## config.mk

```make
export PLATFORM = asap7
export DESIGN_NAME = pixel_stream_monitor
export DESIGN_NICKNAME = d
export VERILOG_FILES = /design/src/rtl/pixmon_pkg.sv /design/src/rtl/pixmon_bbox_acc.sv /design/src/rtl/pixel_stream_monitor.sv
export SDC_FILE = /design/constraint.sdc
export NUM_CORES = 1
export LEC_CHECK = 0
export BUFFER_PORTS_ARGS = -buffer_cell BUFx2_ASAP7_75t_R
export CAP_MARGIN = 20
export CORE_ASPECT_RATIO = 0.6
export CORE_UTILIZATION = 43
export CORNER = WC
export CTS_CLUSTER_SIZE = 8
export DETAILED_ROUTE_END_ITERATION = 8
export MAX_ROUTING_LAYER = M5
export PLACE_DENSITY = 0.68
export SYNTH_ARGS = -nofsm -noshare
export SYNTH_HDL_FRONTEND = slang
export SYNTH_HIERARCHICAL = 1
export SYNTH_MINIMUM_KEEP_SIZE = 0
export SYNTH_SLANG_ARGS = --single-unit
```

## constraint.sdc

```tcl
# times in ps, capacitances in fF
create_clock -name clk_pix -period 625 [get_ports clk_pix]
set_input_delay 156.25 -clock clk_pix [delete_from_list [all_inputs] [get_ports clk_pix]]
set_output_delay 156.25 -clock clk_pix [all_outputs]
set_load 0.5 [all_outputs]
```

## src/rtl/pixmon_pkg.sv

```systemverilog
// Shared types and helpers for the pixel stream monitor.
// Pure declarations: no timing, no state.
// Coordinates are carried at COORD_W bits internally so helpers work for any CW <= 16.
package pixmon_pkg;

    typedef enum logic {
        HUNT   = 1'b0,
        ACTIVE = 1'b1
    } state_t;

    localparam int LIT_W   = 19;
    localparam int CHK_W   = 16;
    localparam int COORD_W = 16;

    typedef struct packed {
        logic [COORD_W-1:0] x;
        logic [COORD_W-1:0] y;
    } coord_t;

    // Rotate left by one bit.
    function automatic logic [CHK_W-1:0] rotl1(input logic [CHK_W-1:0] v);
        return {v[CHK_W-2:0], v[CHK_W-1]};
    endfunction

    // Raster successor: x wraps at x_last with y+1; y wraps at y_last back to the origin.
    function automatic coord_t next_coord(input coord_t c,
                                          input logic [COORD_W-1:0] x_last,
                                          input logic [COORD_W-1:0] y_last);
        coord_t n;
        n = c;
        if (c.x == x_last) begin
            n.x = '0;
            n.y = (c.y == y_last) ? '0 : c.y + 1'b1;
        end else begin
            n.x = c.x + 1'b1;
        end
        return n;
    endfunction

endpackage

```

## src/rtl/pixmon_bbox_acc.sv

```systemverilog
// Min/max bounding-box tracker for lit pixels within one frame.
// Latency: latch_i captures the box including the same-cycle update; outputs valid next cycle.
// No backpressure: one sample per cycle, always accepted.
module pixmon_bbox_acc #(
    parameter int CW = 10
) (
    input  logic          clk_i,
    input  logic          rst_i,
    input  logic          clear_i,
    input  logic          upd_i,
    input  logic          latch_i,
    input  logic [CW-1:0] x_i,
    input  logic [CW-1:0] y_i,
    output logic [CW-1:0] x0_o,
    output logic [CW-1:0] x1_o,
    output logic [CW-1:0] y0_o,
    output logic [CW-1:0] y1_o,
    output logic          valid_o
);

    logic [CW-1:0] x0_q, x0_d, x1_q, x1_d, y0_q, y0_d, y1_q, y1_d;
    logic          any_q, any_d;

    // Next box: clear empties it (coords zeroed so an empty frame reports 0s), first lit pixel loads all four.
    always_comb begin
        x0_d  = x0_q;
        x1_d  = x1_q;
        y0_d  = y0_q;
        y1_d  = y1_q;
        any_d = any_q;
        if (clear_i) begin
            x0_d  = '0;
            x1_d  = '0;
            y0_d  = '0;
            y1_d  = '0;
            any_d = 1'b0;
        end
        if (upd_i) begin
            if (!any_d) begin
                x0_d = x_i;
                x1_d = x_i;
                y0_d = y_i;
                y1_d = y_i;
            end else begin
                if (x_i < x0_d) x0_d = x_i;
                if (x_i > x1_d) x1_d = x_i;
                if (y_i < y0_d) y0_d = y_i;
                if (y_i > y1_d) y1_d = y_i;
            end
            any_d = 1'b1;
        end
    end

    // Running box plus the published copy captured at frame end.
    always_ff @(posedge clk_i or posedge rst_i) begin
        if (rst_i) begin
            x0_q    <= '0;
            x1_q    <= '0;
            y0_q    <= '0;
            y1_q    <= '0;
            any_q   <= 1'b0;
            x0_o    <= '0;
            x1_o    <= '0;
            y0_o    <= '0;
            y1_o    <= '0;
            valid_o <= 1'b0;
        end else begin
            x0_q  <= x0_d;
            x1_q  <= x1_d;
            y0_q  <= y0_d;
            y1_q  <= y1_d;
            any_q <= any_d;
            if (latch_i) begin
                x0_o    <= x0_d;
                x1_o    <= x1_d;
                y0_o    <= y0_d;
                y1_o    <= y1_d;
                valid_o <= any_d;
            end
        end
    end

endmodule

```

## src/rtl/pixel_stream_monitor.sv

```systemverilog
// Pixel stream sink: checks raster order, per-frame lit count / checksum / optional bbox (PIXMON_BBOX_EN).
// Latency: summary outputs and frame_done appear one cycle after the last pixel (H_ACTIVE-1,V_ACTIVE-1).
// No backpressure: every cycle carries one sample; sync errors are sticky until reset.
module pixel_stream_monitor
    import pixmon_pkg::*;
#(
    parameter int H_ACTIVE = 640,
    parameter int V_ACTIVE = 480,
    parameter int CW       = 10
) (
    input  logic             clk_pix,
    input  logic             sim_rst,
    input  logic [CW-1:0]    sdl_sx,
    input  logic [CW-1:0]    sdl_sy,
    input  logic             sdl_de,
    input  logic [7:0]       sdl_r,
    input  logic [7:0]       sdl_g,
    input  logic [7:0]       sdl_b,
    output logic             frame_done,
    output logic [15:0]      frame_cnt,
    output logic [LIT_W-1:0] lit_cnt,
    output logic [CHK_W-1:0] checksum,
    output logic [CW-1:0]    bbox_x0,
    output logic [CW-1:0]    bbox_x1,
    output logic [CW-1:0]    bbox_y0,
    output logic [CW-1:0]    bbox_y1,
    output logic             bbox_valid,
    output logic             sync_err
);

    localparam logic [COORD_W-1:0] X_LAST = COORD_W'(H_ACTIVE - 1);
    localparam logic [COORD_W-1:0] Y_LAST = COORD_W'(V_ACTIVE - 1);

    state_t            state_q, state_d;
    coord_t            cur;
    coord_t            exp_q, exp_d;
    logic [CHK_W-1:0]  chk_q, chk_d;
    logic [LIT_W-1:0]  acc_lit_q, acc_lit_d;
    logic              sync_err_q, sync_err_d;
    logic              is_origin, match, take, frame_end, lit_px;

    logic              frame_done_q;
    logic [15:0]       frame_cnt_q;
    logic [LIT_W-1:0]  lit_cnt_q;
    logic [CHK_W-1:0]  checksum_q;

    assign cur.x     = COORD_W'(sdl_sx);
    assign cur.y     = COORD_W'(sdl_sy);
    assign is_origin = (cur == '0);
    assign lit_px    = sdl_de && (|{sdl_r, sdl_g, sdl_b});

    // Raster tracking and frame accumulation; (0,0) always opens a fresh frame.
    always_comb begin
        state_d    = state_q;
        exp_d      = exp_q;
        sync_err_d = sync_err_q;
        chk_d      = chk_q;
        acc_lit_d  = acc_lit_q;
        frame_end  = 1'b0;

        match = (state_q == ACTIVE) && (cur == exp_q);
        take  = is_origin || match;

        // HUNT tolerates anything; only an out-of-order sample inside a frame is an error.
        if ((state_q == ACTIVE) && !match) begin
            sync_err_d = 1'b1;
        end

        if (take) begin
            state_d   = ACTIVE;
            exp_d     = next_coord(cur, X_LAST, Y_LAST);
            frame_end = (cur.x == X_LAST) && (cur.y == Y_LAST);
            if (is_origin) begin
                chk_d     = '0;
                acc_lit_d = '0;
            end
            if (sdl_de) begin
                chk_d = rotl1(chk_d) ^ {sdl_r ^ sdl_b, sdl_g};
            end
            if (lit_px) begin
                acc_lit_d = acc_lit_d + 1'b1;
            end
        end else if (state_q == ACTIVE) begin
            state_d = HUNT;
        end
    end

    // State, accumulators, and the summary registers published at frame end.
    always_ff @(posedge clk_pix or posedge sim_rst) begin
        if (sim_rst) begin
            state_q      <= HUNT;
            exp_q        <= '0;
            chk_q        <= '0;
            acc_lit_q    <= '0;
            sync_err_q   <= 1'b0;
            frame_done_q <= 1'b0;
            frame_cnt_q  <= '0;
            lit_cnt_q    <= '0;
            checksum_q   <= '0;
        end else begin
            state_q      <= state_d;
            exp_q        <= exp_d;
            chk_q        <= chk_d;
            acc_lit_q    <= acc_lit_d;
            sync_err_q   <= sync_err_d;
            frame_done_q <= frame_end;
            if (frame_end) begin
                frame_cnt_q <= frame_cnt_q + 16'd1;
                lit_cnt_q   <= acc_lit_d;
                checksum_q  <= chk_d;
            end
        end
    end

    assign frame_done = frame_done_q;
    assign frame_cnt  = frame_cnt_q;
    assign lit_cnt    = lit_cnt_q;
    assign checksum   = checksum_q;
    assign sync_err   = sync_err_q;

`ifdef PIXMON_BBOX_EN
    pixmon_bbox_acc #(.CW(CW)) u_bbox (
        .clk_i   (clk_pix),
        .rst_i   (sim_rst),
        .clear_i (is_origin),
        .upd_i   (take && lit_px),
        .latch_i (frame_end),
        .x_i     (sdl_sx),
        .y_i     (sdl_sy),
        .x0_o    (bbox_x0),
        .x1_o    (bbox_x1),
        .y0_o    (bbox_y0),
        .y1_o    (bbox_y1),
        .valid_o (bbox_valid)
    );
`else
    assign bbox_x0    = '0;
    assign bbox_x1    = '0;
    assign bbox_y0    = '0;
    assign bbox_y1    = '0;
    assign bbox_valid = 1'b0;
`endif

endmodule

```

==> PnR_summary.wiki, run 1 <==
{| class="wikitable"
! Metric !! Value
|-
| Wire length the detailed router placed on M2 || 975 um
|-
| Synthesized area divided by synthesized cell count || approximately 0.14 sq um
|-
| Post-DP HPWL || 1780 um
|-
| Weighted congestion reported at the end of routability-driven placement || roughly 0.69
|-
| Area share of the largest cell type after synthesis || a little over two fifths
|-
| Final wirelength || ~2300 um
|-
| Post-synthesis register bit count || 111
|-
| Final worst-path cycle share || 97.8%
|-
| Largest cells by area after synthesis || DFFASRHQNx1 43%, XNOR2x2 8.1%, AO21x1 5.6%
|-
| Clock input transition at the sequential cells of the worst setup and hold paths || 47 ps
|-
| Routed len/inst || 2.14 um
|-
| Unrepaired setup endpoints after global routing || false
|-
| Count of endpoints failing hold in the final timing report || 0
|-
| Initial cell density of the core || 44.4%
|-
| Max-cap check violation count || 0
|-
| Register-to-Register Setup Slack || 14 ps
|-
| Antenna Cells || 0
|-
| Final-report max-slew violation count || 0
|-
| Sequential Power Share || a little under half
|-
| Switching share of power || 31.5%
|-
| Worst-case clock skew || 9.05 ps
|-
| Relative max-transition margin || a little over a quarter
|-
| Delay of the slowest cell on the worst path || between 100 and 150 ps
|-
| Floorplan row count || between 40 and 50
|-
| Area of the mapped netlist || 97.6 sq um
|-
| Overall die area || 293 sq um
|-
| Worst-path fanout max || 30
|-
| Total power density per cell area || 2010 nW/um^2
|-
| Share of post-route cells with drive strength above 1 || 37.4%
|-
| CTS tree || done
|-
| Tot Pwr || 0.000235 W
|-
| Maximum number of pins on one net before global-route repair || 75
|-
| Count of vias placed by the detailed router || 7329
|-
| Data arrival time at the worst-slack endpoint || 709 ps
|-
| GRT Overall Usage || 12.1%
|-
| Part of the total power dissipated in the clock network || a little under two fifths
|-
| Yosys cell types || 35
|-
| M3 wirelength from detailed routing || 915 um
|-
| Leakage power total || roughly 1400 nW
|-
| Crit path launch type || register
|-
| DRT Pass-1 Iters || 4
|-
| Port Buffer Count || 99
|-
| Cell at the root of the clock tree || BUFx4
|-
| Most frequent cells in the layout || 163 x BUFx2, 111 x DFFASRHQNx1, 111 x TIEHIx1
|-
| CTS Buf Count || 9
|-
| Number of global-route vias before repair || 6306
|-
| Setup-violating endpoint count in the final report || 0
|-
| Largest vdd supply drop || 1.00 mV
|-
| Final instance area || 117 sq um
|-
| Synth Instances || 700
|-
| Net total in the final layout || 1017
|-
| Switching pwr || 0.0000741 W
|-
| Number of violations reported at the end of detailed-routing iteration 0 || 152
|-
| Postcts setup bufs || 0
|-
| H-Tree Level Count || 3
|-
| Number of warning messages in the yosys log || 32
|-
| Number of nets with antenna violations after detailed routing || 0
|-
| Die Span Y || about 14 um
|-
| Setup crit end kind || register
|-
| Result of the run || finished, final reports clean
|-
| Cell type with the largest total area after synthesis || DFFASRHQNx1
|-
| Width of the die || 21.4 um
|-
| Top delay family on crit path || buffers and inverters
|-
| Most common library cell in the layout ignoring fill and taps || BUFx2
|-
| CP required || 723 ps
|-
| Fmax || 1.64 GHz
|-
| Internal Power || between 0.00015 and 0.0002 W
|-
| Overflow after GRT || 0
|-
| Clock tree sinks || 111
|-
| # DRC || 0
|-
| CTS Hold Buffers Added || 0
|-
| Fin worst setup slack || 13.9 ps
|-
| Class of the tightest hold or removal check || register to register
|-
| Crit path kind || register to register
|-
| Synthesis-to-layout area growth || 19.9%
|-
| Crit-path slowest cell || DFFASRHQNx1
|-
| Placed inst area || ~120 sq um
|-
| Clock Path Buffers || 2
|-
| Final core utilization || a little over half
|-
| Count of instances resized after the clock tree is built || 0
|-
| Cells along the critical path || XNOR2x2 -> OR5x1 -> OR3x1 -> OA31x2 -> BUFx3 -> INVx3 -> BUFx6f -> BUFx2 -> NOR2x1 -> AO21x1
|-
| Number of buffer and inverter instances along the worst setup path || 4
|-
| Proportion of power drawn by combinational gates || approximately 15%
|-
| Worst-margin pin slew || between 200 and 250 ps
|-
| Insertion delay of the later-clocked pin in the worst-skew pair || 103 ps
|-
| Routed via count divided by cell count || 6.92
|-
| Num ports || 141
|-
| Period minus WS final || 611 ps
|-
| Total M4 wirelength after detailed routing || 286 um
|-
| Worst hold slack || 84.8 ps
|-
| Pre-CTS setup slack || -64.3 ps
|-
| Standard cell core area || ~220 sq um
|-
| Global-route wire length before repair || ~3400 um
|-
| Sequential cell area fraction in the yosys report || 43.1%
|}
==> cell usage after synthesis (all sizes together) <==
cell	n
TIEHI	1
XOR2	20
NAND3	1
AOI21	4
TIELO	1
AO31	1
OAI22	2
NOR3	1
OAI21	9
AO22	17
DFFASRHQN	111
INV	92
OA21	42
AO32	2
OR4	26
OR3	27
AND2	38
OA22	2
AND5	2
OA211	3
NOR2	32
AND3	25
XNOR2	53
BUF	73
NAND2	20
AND4	7
AO221	4
OA31	1
OR2	9
AO21	63
OR5	11
==> registers in the layout, indices dropped and copies added (netlist names) <==
signal,count
exp_q,22
acc_lit_q,19
lit_cnt,19
checksum,16
chk_q,16
frame_cnt,16
frame_done,1
state_q,1
sync_err,1
==> power groups by stage <==
stage / sequential (W) / clock (W) / combinational [W]
after floorplan: 0.000115 / 0 / 0.0000248
after global placement: 0.000114 / 0 / 0.0000340
after detailed placement: 0.000114 / 0 / 0.0000341
after CTS: 0.000111 / 0.0000910 / 0.0000342
after global routing: 0.000111 / 0.0000953 / 0.0000366
final: 0.000111 / 0.0000897 / 0.0000347
==> kinds of logic after synthesis <==
family / share of synthesized area (%)
AOI/OAI and AO/OA: 16.1
xor gates and xnor gates: 12.1
buffers and inverters: 9.74
DFF: 43.1
other: 0.0896
and+or+nand+nor: 18.9
==> cell type report <==
cell class | count | area (sq um)
clock buffer | 13 | 1.44
sequential | 111 | 42.1
timing repair buffer | 182 | 14.0
tie | 152 | 6.65
multi-input combinational | 422 | 45.9
clock inverter | 3 | 0.306
inverter | 92 | 4.11
fill | 1176 | 103
tap | 84 | 2.45
==> per-layer routing <==
metal  GRT usage [%]  part of all wire (%)
M7                 -                     0
M6                 -                     0
M3              15.0                    40
M5              2.16                   3.8
M2              25.5                    43
M4              3.47                    13
==> through the flow <==
step | instances | TNS, ps
3_3_place_gp | 1043 | -2913
5_1_grt | 1059 | 0
2_1_floorplan | 850 | -402
3_5_place_dp | 1043 | -3623
4_1_cts | 1059 | 0
6_report | 1059 | 0
==> worst paths after layout <==
path                            depth (start not counted)     start     endpoint
worst max-delay path                                   10  exp_q[9]     exp_q[3]
worst min-delay path                                    1  exp_q[6]     exp_q[6]
worst max register to register                         10  exp_q[9]     exp_q[3]
worst min register to register                          1  exp_q[6]     exp_q[6]
max in group asynchronous                               3   sim_rst    exp_q[19]
min in group asynchronous                               2   sim_rst  checksum[2]
Power figures use the tool's default switching activity.
==> inputs of run 2 (changes only) <==
--- a/config.mk
+++ b/config.mk
@@ -5,15 +5,16 @@
 export SDC_FILE = /design/constraint.sdc
 export NUM_CORES = 1
 export LEC_CHECK = 0
+export ABC_AREA = 1
 export BUFFER_PORTS_ARGS = -buffer_cell BUFx2_ASAP7_75t_R
-export CAP_MARGIN = 20
+export CAP_MARGIN = 30
 export CORE_ASPECT_RATIO = 0.6
-export CORE_UTILIZATION = 43
+export CORE_UTILIZATION = 52
 export CORNER = WC
 export CTS_CLUSTER_SIZE = 8
 export DETAILED_ROUTE_END_ITERATION = 8
 export MAX_ROUTING_LAYER = M5
-export PLACE_DENSITY = 0.68
+export PLACE_DENSITY = 0.79
 export SYNTH_ARGS = -nofsm -noshare
 export SYNTH_HDL_FRONTEND = slang
 export SYNTH_HIERARCHICAL = 1
==> run 2 against run 1 <==
Cell count up 12%. Die area down 5.3%. Critical endpoint is now frame_cnt[2]. Hold slack worse by 2.3 ps.
==> PnR_summary.wiki, run 2 <==
{| class="wikitable"
! Metric !! Value
|-
| Result of the run || finished, final reports clean
|-
| Period minus WS final || 554 ps (-57.4 ps)
|-
| Count of endpoints failing hold in the final timing report || 0 (unchanged)
|-
| Cell at the root of the clock tree || BUFx4
|-
| Unrepaired setup endpoints after global routing || false
|-
| Antenna Cells || 0 (unchanged)
|-
| # DRC || 0 (unchanged)
|-
| Clock tree sinks || 111 (unchanged)
|-
| Floorplan row count || 41 (-2.4%)
|-
| Worst-case clock skew || 9.20 ps (+0.155 ps)
|-
| Maximum number of pins on one net before global-route repair || 65 (-13%)
|-
| CTS Buf Count || 9 (unchanged)
|-
| Insertion delay of the later-clocked pin in the worst-skew pair || 103 ps (about the same)
|-
| Total power density per cell area || 1970 nW/um^2 (-2.1%)
|-
| Setup TNS || 0 ps (unchanged)
|-
| Max-cap check violation count || 0 (unchanged)
|-
| Number of flip-flops in the largest register || 22 (unchanged)
|-
| Data arrival time at the worst-slack endpoint || 629 ps (-80 ps)
|-
| Setup crit end kind || register
|-
| Wire length the detailed router placed on M2 || 958 um (-1.7%)
|-
| CP required || 700 ps (-23 ps)
|-
| Worst-path fanout max || 10 (-67%)
|-
| Share of post-route cells with drive strength above 1 || 29.7% (-7.8 points)
|-
| Number of nets with antenna violations after detailed routing || 0 (unchanged)
|-
| Cells along the critical path || XOR2x2 -> NAND3x1 -> NOR2x1 -> NAND2x1 -> OAI21x1 -> BUFx2 -> INVx3 -> NOR2x2 -> BUFx6f -> AND3x4 -> XOR2x2
|-
| Num ports || 141 (unchanged)
|-
| M3 wirelength from detailed routing || 890 um (-2.7%)
|-
| Leakage power total || 1440 nW (+5.8%)
|-
| CTS tree || done
|-
| Overflow after GRT || 0 (unchanged)
|-
| Number of violations reported at the end of detailed-routing iteration 0 || 166 (+9.2%)
|-
| Startpoint of the most critical register-to-register path || exp_q[19]
|-
| Die Span Y || 13.3 um (-2.6%)
|-
| Area share of the largest cell type after synthesis || 38.0% (-5.2 points)
|-
| Relative max-transition margin || 35.3% (+8.1 points)
|-
| Post-DP HPWL || 1710 um (-3.9%)
|-
| Clock input transition at the sequential cells of the worst setup and hold paths || 50 ps (+3 ps)
|-
| Standard cell core area || 208 sq um (-5.4%)
|-
| Crit-path slowest cell || DFFASRHQNx1
|-
| Global-route wire length before repair || 3370 um (-0.56%)
|-
| Count of instances resized after the clock tree is built || 0 (unchanged)
|-
| Switching share of power || 31.0% (-0.52 points)
|-
| Overall die area || 278 sq um (-5.3%)
|-
| Width of the die || 20.9 um (-2.8%)
|-
| Largest vdd supply drop || 1.34 mV (+34%)
|-
| Dominant cell by count in the synthesized netlist || INVx1
|-
| Crit path launch type || register
|-
| Yosys cell types || 38 (+8.6%)
|-
| Net total in the final layout || 1147 (+13%)
|-
| Worst Min Path Start || frame_cnt[7]
|-
| Delay of the slowest cell on the worst path || 129 ps (+25 ps)
|-
| DRT Pass-1 Iters || 4 (unchanged)
|-
| Synth Instances || 854 (+22%)
|-
| Synthesis-to-layout area growth || 15.7%
|-
| Worst-margin pin slew || 207 ps (-26.1 ps)
|-
| Number of buffer and inverter instances along the worst setup path || 3 (-1)
|-
| Largest cells by area after synthesis || DFFASRHQNx1 38%, NOR2x1 9.9%, XOR2x2 7.4%
|-
| Tot Pwr || 0.000252 W (+7.4%)
|-
| Crit path kind || register to register
|-
| Post-synth top flop || DFFASRHQNx1
|-
| Class of the tightest hold or removal check || register to register
|-
| Weighted congestion reported at the end of routability-driven placement || 0.644 (-6.4%)
|-
| Routed len/inst || 1.81 um (-15%)
|-
| Most common library cell in the layout ignoring fill and taps || INVx1
|-
| Final wirelength || 2150 um (-5.3%)
|-
| Fmax || 1.81 GHz (+10%)
|-
| Count of vias placed by the detailed router || 7505 (+2.4%)
|-
| Number of warning messages in the yosys log || 32 (unchanged)
|-
| Initial cell density of the core || 53.3% (+8.9 points)
|-
| CP most frequent cell || XOR2x2
|-
| Total placed cells including tap cells || 1171 (+12%)
|-
| Number of global-route vias before repair || 6746 (+7.0%)
|-
| Final-report max-slew violation count || 0 (unchanged)
|-
| Clock Path Buffers || 2 (unchanged)
|-
| Postcts setup bufs || 0 (unchanged)
|-
| Register ranked first by flip-flop count || exp_q
|-
| Total M4 wirelength after detailed routing || 236 um (-17%)
|-
| Most frequent cells in the layout || 146 x INVx1, 133 x BUFx2, 125 x NOR2x1
|-
| Port Buffer Count || 99 (unchanged)
|-
| Part of the total power dissipated in the clock network || 37.5% (-0.7 points)
|-
| Cell type with the largest total area after synthesis || DFFASRHQNx1
|-
| Post-synthesis register bit count || 111 (unchanged)
|-
| GRT Overall Usage || 12.4% (+0.26 points)
|-
| Top delay family on crit path || simple AND/OR/NAND/NOR gates
|-
| Setup-violating endpoint count in the final report || 0 (unchanged)
|-
| Area of the mapped netlist || 111 sq um (+14%)
|-
| Synth cell count leaders || 147 x INVx1, 125 x NOR2x1, 111 x DFFASRHQNx1, 70 x NAND2x1, 52 x BUFx2
|-
| Internal Power || 0.000173 W (+8.3%)
|-
| CTS Hold Buffers Added || 0 (unchanged)
|-
| Routed via count divided by cell count || 6.32 (-8.6%)
|-
| Sequential Power Share || 48.5% (+1.4 points)
|-
| Switching pwr || 0.0000783 W (+5.6%)
|-
| H-Tree Level Count || 3 (unchanged)
|-
| Filler-free cell count of the finished design || 1187 (+12%)
|-
| Synth async-reset ratio || 100% (unchanged)
|-
| Proportion of power drawn by combinational gates || 13.9% (-0.9 points)
|-
| Sequential cell area fraction in the yosys report || 38.0% (-5.2 points)
|-
| Startpoint of the worst setup timing path || exp_q[19]
|-
| Final worst-path cycle share || 88.6% (-9.2 points)
|-
| Synthesized area divided by synthesized cell count || 0.130 sq um (-6.9%)
|}
run 2: cell types whose count changed after synthesis, moves of 17 or more:
cell     before  now
INVx1        92  147
XNOR2x2      49   15
NAND2x1      20   70
OR4x1        26    3
AO21x1       63   25
OAI21x1       9   26
AOI21x1       4   34
OA21x2       42   21
XOR2x2       20   51
NOR2x1       32  125
AO22x1       17    0
AO21x2        0   20
run 2: final timing paths:
check                          endpoint  slack (ps)  depth (start not counted)
min                        frame_cnt[7]          83                          1
max in group asynchronous  frame_cnt[5]         365                          3
min reg2reg                frame_cnt[7]          83                          1
max                        frame_cnt[2]          71                         11
min in group asynchronous     exp_q[21]          91                          2
max reg2reg                frame_cnt[2]          71                         11
run 2: cell families (layout without fill, tap and decap cells):
family | count (synthesis) | in the layout | synth area share, %
flops | 111 | 111 | 38.0
compound gates | 133 | 133 | 13.0
other cells | 2 | 152 | 0.0789
xor+xnor | 68 | 68 | 9.86
simple gates | 321 | 321 | 27.9
buf+inv | 219 | 320 | 11.3
run 2: area by class of cell:
cell class                 count  area [sq um]
multi-input combinational    522          56.2
clock buffer                  12          1.47
clock inverter                 4         0.627
tie                          152          6.65
timing repair buffer         154          12.2
fill                        1120          79.7
tap                           82          2.39
sequential                   111          42.1
inverter                     150          6.69
run 2: power groups by stage:
| stage | logic, W | clock network, W | registers (W) |
|---|---|---|---|
| after floorplan | 0.0000285 | 0 | 0.000127 |
| after global placement | 0.0000345 | 0 | 0.000127 |
| after detailed placement | 0.0000347 | 0 | 0.000127 |
| after CTS | 0.0000348 | 0.0000958 | 0.000122 |
| after global routing | 0.0000373 | 0.000101 | 0.000123 |
| final | 0.0000352 | 0.0000948 | 0.000122 |
run 2: metal layers:
layer  track usage, %  share of wire (%)
M7                  -                  0
M6                  -                  0
M5               1.78                2.8
M4               3.84                 11
M3               15.7                 41
M2               25.8                 45
run 2: through the flow:
stage / instance area, sq um / setup WS, ps / hold WS, ps / util [%]
finish: 128 / 71.3 / 82.5 / 61.7
global route: 128 / 58.5 / 86.4 / 61.7
CTS: 128 / 73.0 / 83.1 / 61.7
detailed placement: 126 / 9.89 / 83.4 / 60.7
global placement: 126 / 18.9 / 81.1 / 60.7
floorplan: 117 / 12.9 / 78.5 / -
==> inputs of run 3 (changes only) <==
--- a/config.mk
+++ b/config.mk
@@ -8,7 +8,7 @@
 export ABC_AREA = 1
 export BUFFER_PORTS_ARGS = -buffer_cell BUFx2_ASAP7_75t_R
 export CAP_MARGIN = 30
-export CORE_ASPECT_RATIO = 0.6
+export CORE_ASPECT_RATIO = 1.75
 export CORE_UTILIZATION = 52
 export CORNER = WC
 export CTS_CLUSTER_SIZE = 8
==> run 3 against run 2 <==
Sequential share of layout area is 0.15 points lower. Utilization shrank 0.34 points. Hold slack lost 5.7 ps. Non-clock buffer count down 9. Cell count is 4.3% higher. Clock power shrank 7.8%. Maximum frequency increased by 1.8%. Final area is 0.45% higher. Register-to-register slack better by 10 ps. Total power shrank 3.0%. Largest cell class unchanged. Largest power group unchanged. Highest routed layer unchanged.
==> PnR_summary.wiki, run 3 (same netlist as run 2, synthesis figures left out) <==
{| class="wikitable"
! Metric !! Value
|-
| Result of the run || finished, final reports clean
|-
| Global-route wire length before repair || 3330 um (-1.1%)
|-
| Class of the tightest hold or removal check || primary input to asynchronous set/reset pin
|-
| Crit-path slowest cell || DFFASRHQNx1
|-
| Relative max-transition margin || 54.1% (+19 points)
|-
| Standard cell core area || 210 sq um (+1.0%)
|-
| Share of post-route cells with drive strength above 1 || 29.1% (-0.58 points)
|-
| Fmax || 1.84 GHz (+1.8%)
|-
| Endpoint of the worst-slack reg-to-reg timing path || lit_cnt[5]
|-
| GRT Overall Usage || 12.1% (-0.28 points)
|-
| Die Span Y || 21.3 um (+60%)
|-
| H-Tree Level Count || 3 (unchanged)
|-
| DRT Pass-1 Iters || 4 (unchanged)
|-
| Crit path launch type || register
|-
| Count of vias placed by the detailed router || 7155 (-4.7%)
|-
| Data arrival time at the worst-slack endpoint || 614 ps (-14 ps)
|-
| Count of instances resized after the clock tree is built || 0 (unchanged)
|-
| Final wirelength || 2050 um (-4.3%)
|-
| Synthesis-to-layout area growth || 16.3%
|-
| Total placed cells including tap cells || 1222 (+4.4%)
|-
| CTS tree || done
|-
| Floorplan row count || 71 (+73%)
|-
| Number of global-route vias before repair || 7181 (+6.4%)
|-
| Most frequent cells in the layout || 146 x INVx1, 133 x BUFx2, 125 x NOR2x1
|-
| Worst-case clock skew || 9.98 ps (+0.782 ps)
|-
| Overall die area || 278 sq um (+0.13%)
|-
| Delay of the slowest cell on the worst path || 130 ps (about the same)
|-
| CP required || 696 ps (-4 ps)
|-
| Setup TNS || 0 ps (unchanged)
|-
| Overflow after GRT || 0 (unchanged)
|-
| Register-to-Register Setup Slack || 81 ps (+10 ps)
|-
| CTS Hold Buffers Added || 0 (unchanged)
|-
| Post-DP HPWL || 1720 um (+0.51%)
|-
| Max-cap check violation count || 0 (unchanged)
|-
| Clock input transition at the sequential cells of the worst setup and hold paths || 50 ps (about the same)
|-
| Leakage power total || 1390 nW (-3.3%)
|-
| Cell at the root of the clock tree || BUFx4
|-
| Clock tree sinks || 111 (unchanged)
|-
| Cells along the critical path || XOR2x2 -> NAND3x1 -> NOR2x1 -> NAND2x1 -> OAI21x1 -> BUFx6f -> AND3x1 -> AND3x1 -> OAI21x1 -> NAND2x1
|-
| Net total in the final layout || 1138 (-0.78%)
|-
| Period minus WS final || 544 ps (-9.98 ps)
|-
| Width of the die || 13.0 um (-37%)
|-
| Worst-margin pin slew || 147 ps (-60.2 ps)
|-
| Clock Path Buffers || 2 (unchanged)
|-
| Register ranked first by flip-flop count || exp_q
|-
| # DRC || 0 (unchanged)
|-
| Count of endpoints failing hold in the final timing report || 0 (unchanged)
|-
| Count of cells along the worst register-to-register path || 10 (-1)
|-
| Most common library cell in the layout ignoring fill and taps || INVx1
|-
| Startpoint of the most critical register-to-register path || exp_q[19]
|-
| Final-report max-slew violation count || 0 (unchanged)
|-
| Postcts setup bufs || 0 (unchanged)
|-
| Number of violations reported at the end of detailed-routing iteration 0 || 112 (-33%)
|-
| Port Buffer Count || 99 (unchanged)
|-
| Unrepaired setup endpoints after global routing || false
|-
| Num ports || 141 (unchanged)
|-
| Antenna Cells || 0 (unchanged)
|-
| Initial cell density of the core || 52.8% (-0.54 points)
|-
| Crit path kind || register to register
|-
| CTS Buf Count || 9 (unchanged)
|-
| Weighted congestion reported at the end of routability-driven placement || 0.626 (-2.7%)
|-
| Routed via count divided by cell count || 5.78 (-8.6%)
|-
| Number of nets with antenna violations after detailed routing || 0 (unchanged)
|-
| Setup crit end kind || register
|-
| Insertion delay of the later-clocked pin in the worst-skew pair || 101 ps (-3 ps)
|-
| Number of flip-flops in the largest register || 22 (unchanged)
|-
| Filler-free cell count of the finished design || 1238 (+4.3%)
|-
| Worst-path fanout max || 8 (-2)
|-
| Total power density per cell area || 1900 nW/um^2 (-3.4%)
|-
| Largest vdd supply drop || 1.29 mV (-3.8%)
|-
| Final worst-path cycle share || 87.0% (-1.6 points)
|-
| Routed len/inst || 1.66 um (-8.3%)
|-
| Setup-violating endpoint count in the final report || 0 (unchanged)
|-
| Maximum number of pins on one net before global-route repair || 48 (-26%)
|}
## run 3: cell count changes in the layout (fill, tap and decap cells not counted), sizes merged
cell and change:
BUF -10, INV +1
## run 3: metal layers
layer	up-vias	global-route usage (%)	wire (um)
M1	2896	-	-
M2	3851	17.8	645
M3	321	21.7	1170
M4	87	2.11	147
M5	0	3.23	93
M6	0	-	0
M7	-	-	0
## run 3: how the worst max path moves through the flow
stage / startpoint / endpoint / slack (ps) / cells past startpoint
after floorplan: sdl_sy[4] / frame_cnt[8] / 13 / 11
after global placement: sdl_sy[2] / lit_cnt[5] / 11 / 12
after detailed placement: sdl_sy[2] / lit_cnt[5] / 2 / 12
after CTS: exp_q[19] / lit_cnt[17] / 81 / 12
after global routing: exp_q[19] / lit_cnt[17] / 62 / 12
final: exp_q[19] / lit_cnt[5] / 81 / 10
## run 3: stage by stage
| stage | total power [W] | utilization (%) | hold WS (ps) | worst slack [ps] | area (sq um) |
|---|---|---|---|---|---|
| after floorplan | 0.000156 | - | 78.5 | 12.9 | 117 |
| after global routing | 0.000253 | 61.3 | 77.2 | 62.2 | 129 |
| after CTS | 0.000247 | 61.3 | 80.1 | 80.9 | 129 |
| final | 0.000245 | 61.3 | 76.8 | 81.2 | 129 |
| after detailed placement | 0.000162 | 60.4 | 85.0 | 1.85 | 127 |
| after global placement | 0.000161 | 60.4 | 82.3 | 10.9 | 127 |
## run 3: report_power, final
part,leakage [nW],internal (W),switching (W)
Clock,29.4,0.0000328,0.0000546
Combinational,1070,0.0000130,0.0000210
Sequential,294,0.000122,0.00000000471
## run 3: area by class of cell
class / instances / area [sq um]
repair buffers: 145 / 11.2
multi-input cells: 522 / 56.2
clock buffers: 11 / 1.27
inverters: 150 / 6.69
clock inverters: 5 / 0.685
fillers: 1146 / 81.2
well taps: 142 / 4.14
tie cells: 152 / 6.65
flip-flops and latches: 111 / 42.1
## run 3: worst max-delay path, delay by kind of cell, from the launching register on
family                 cells  cell delay (ps)
flip-flops                 1              130
AO/OA/AOI/OAI              2               60
AND/OR/NAND/NOR            6              210
buffers and inverters      1               44
XOR/XNOR                   1               66
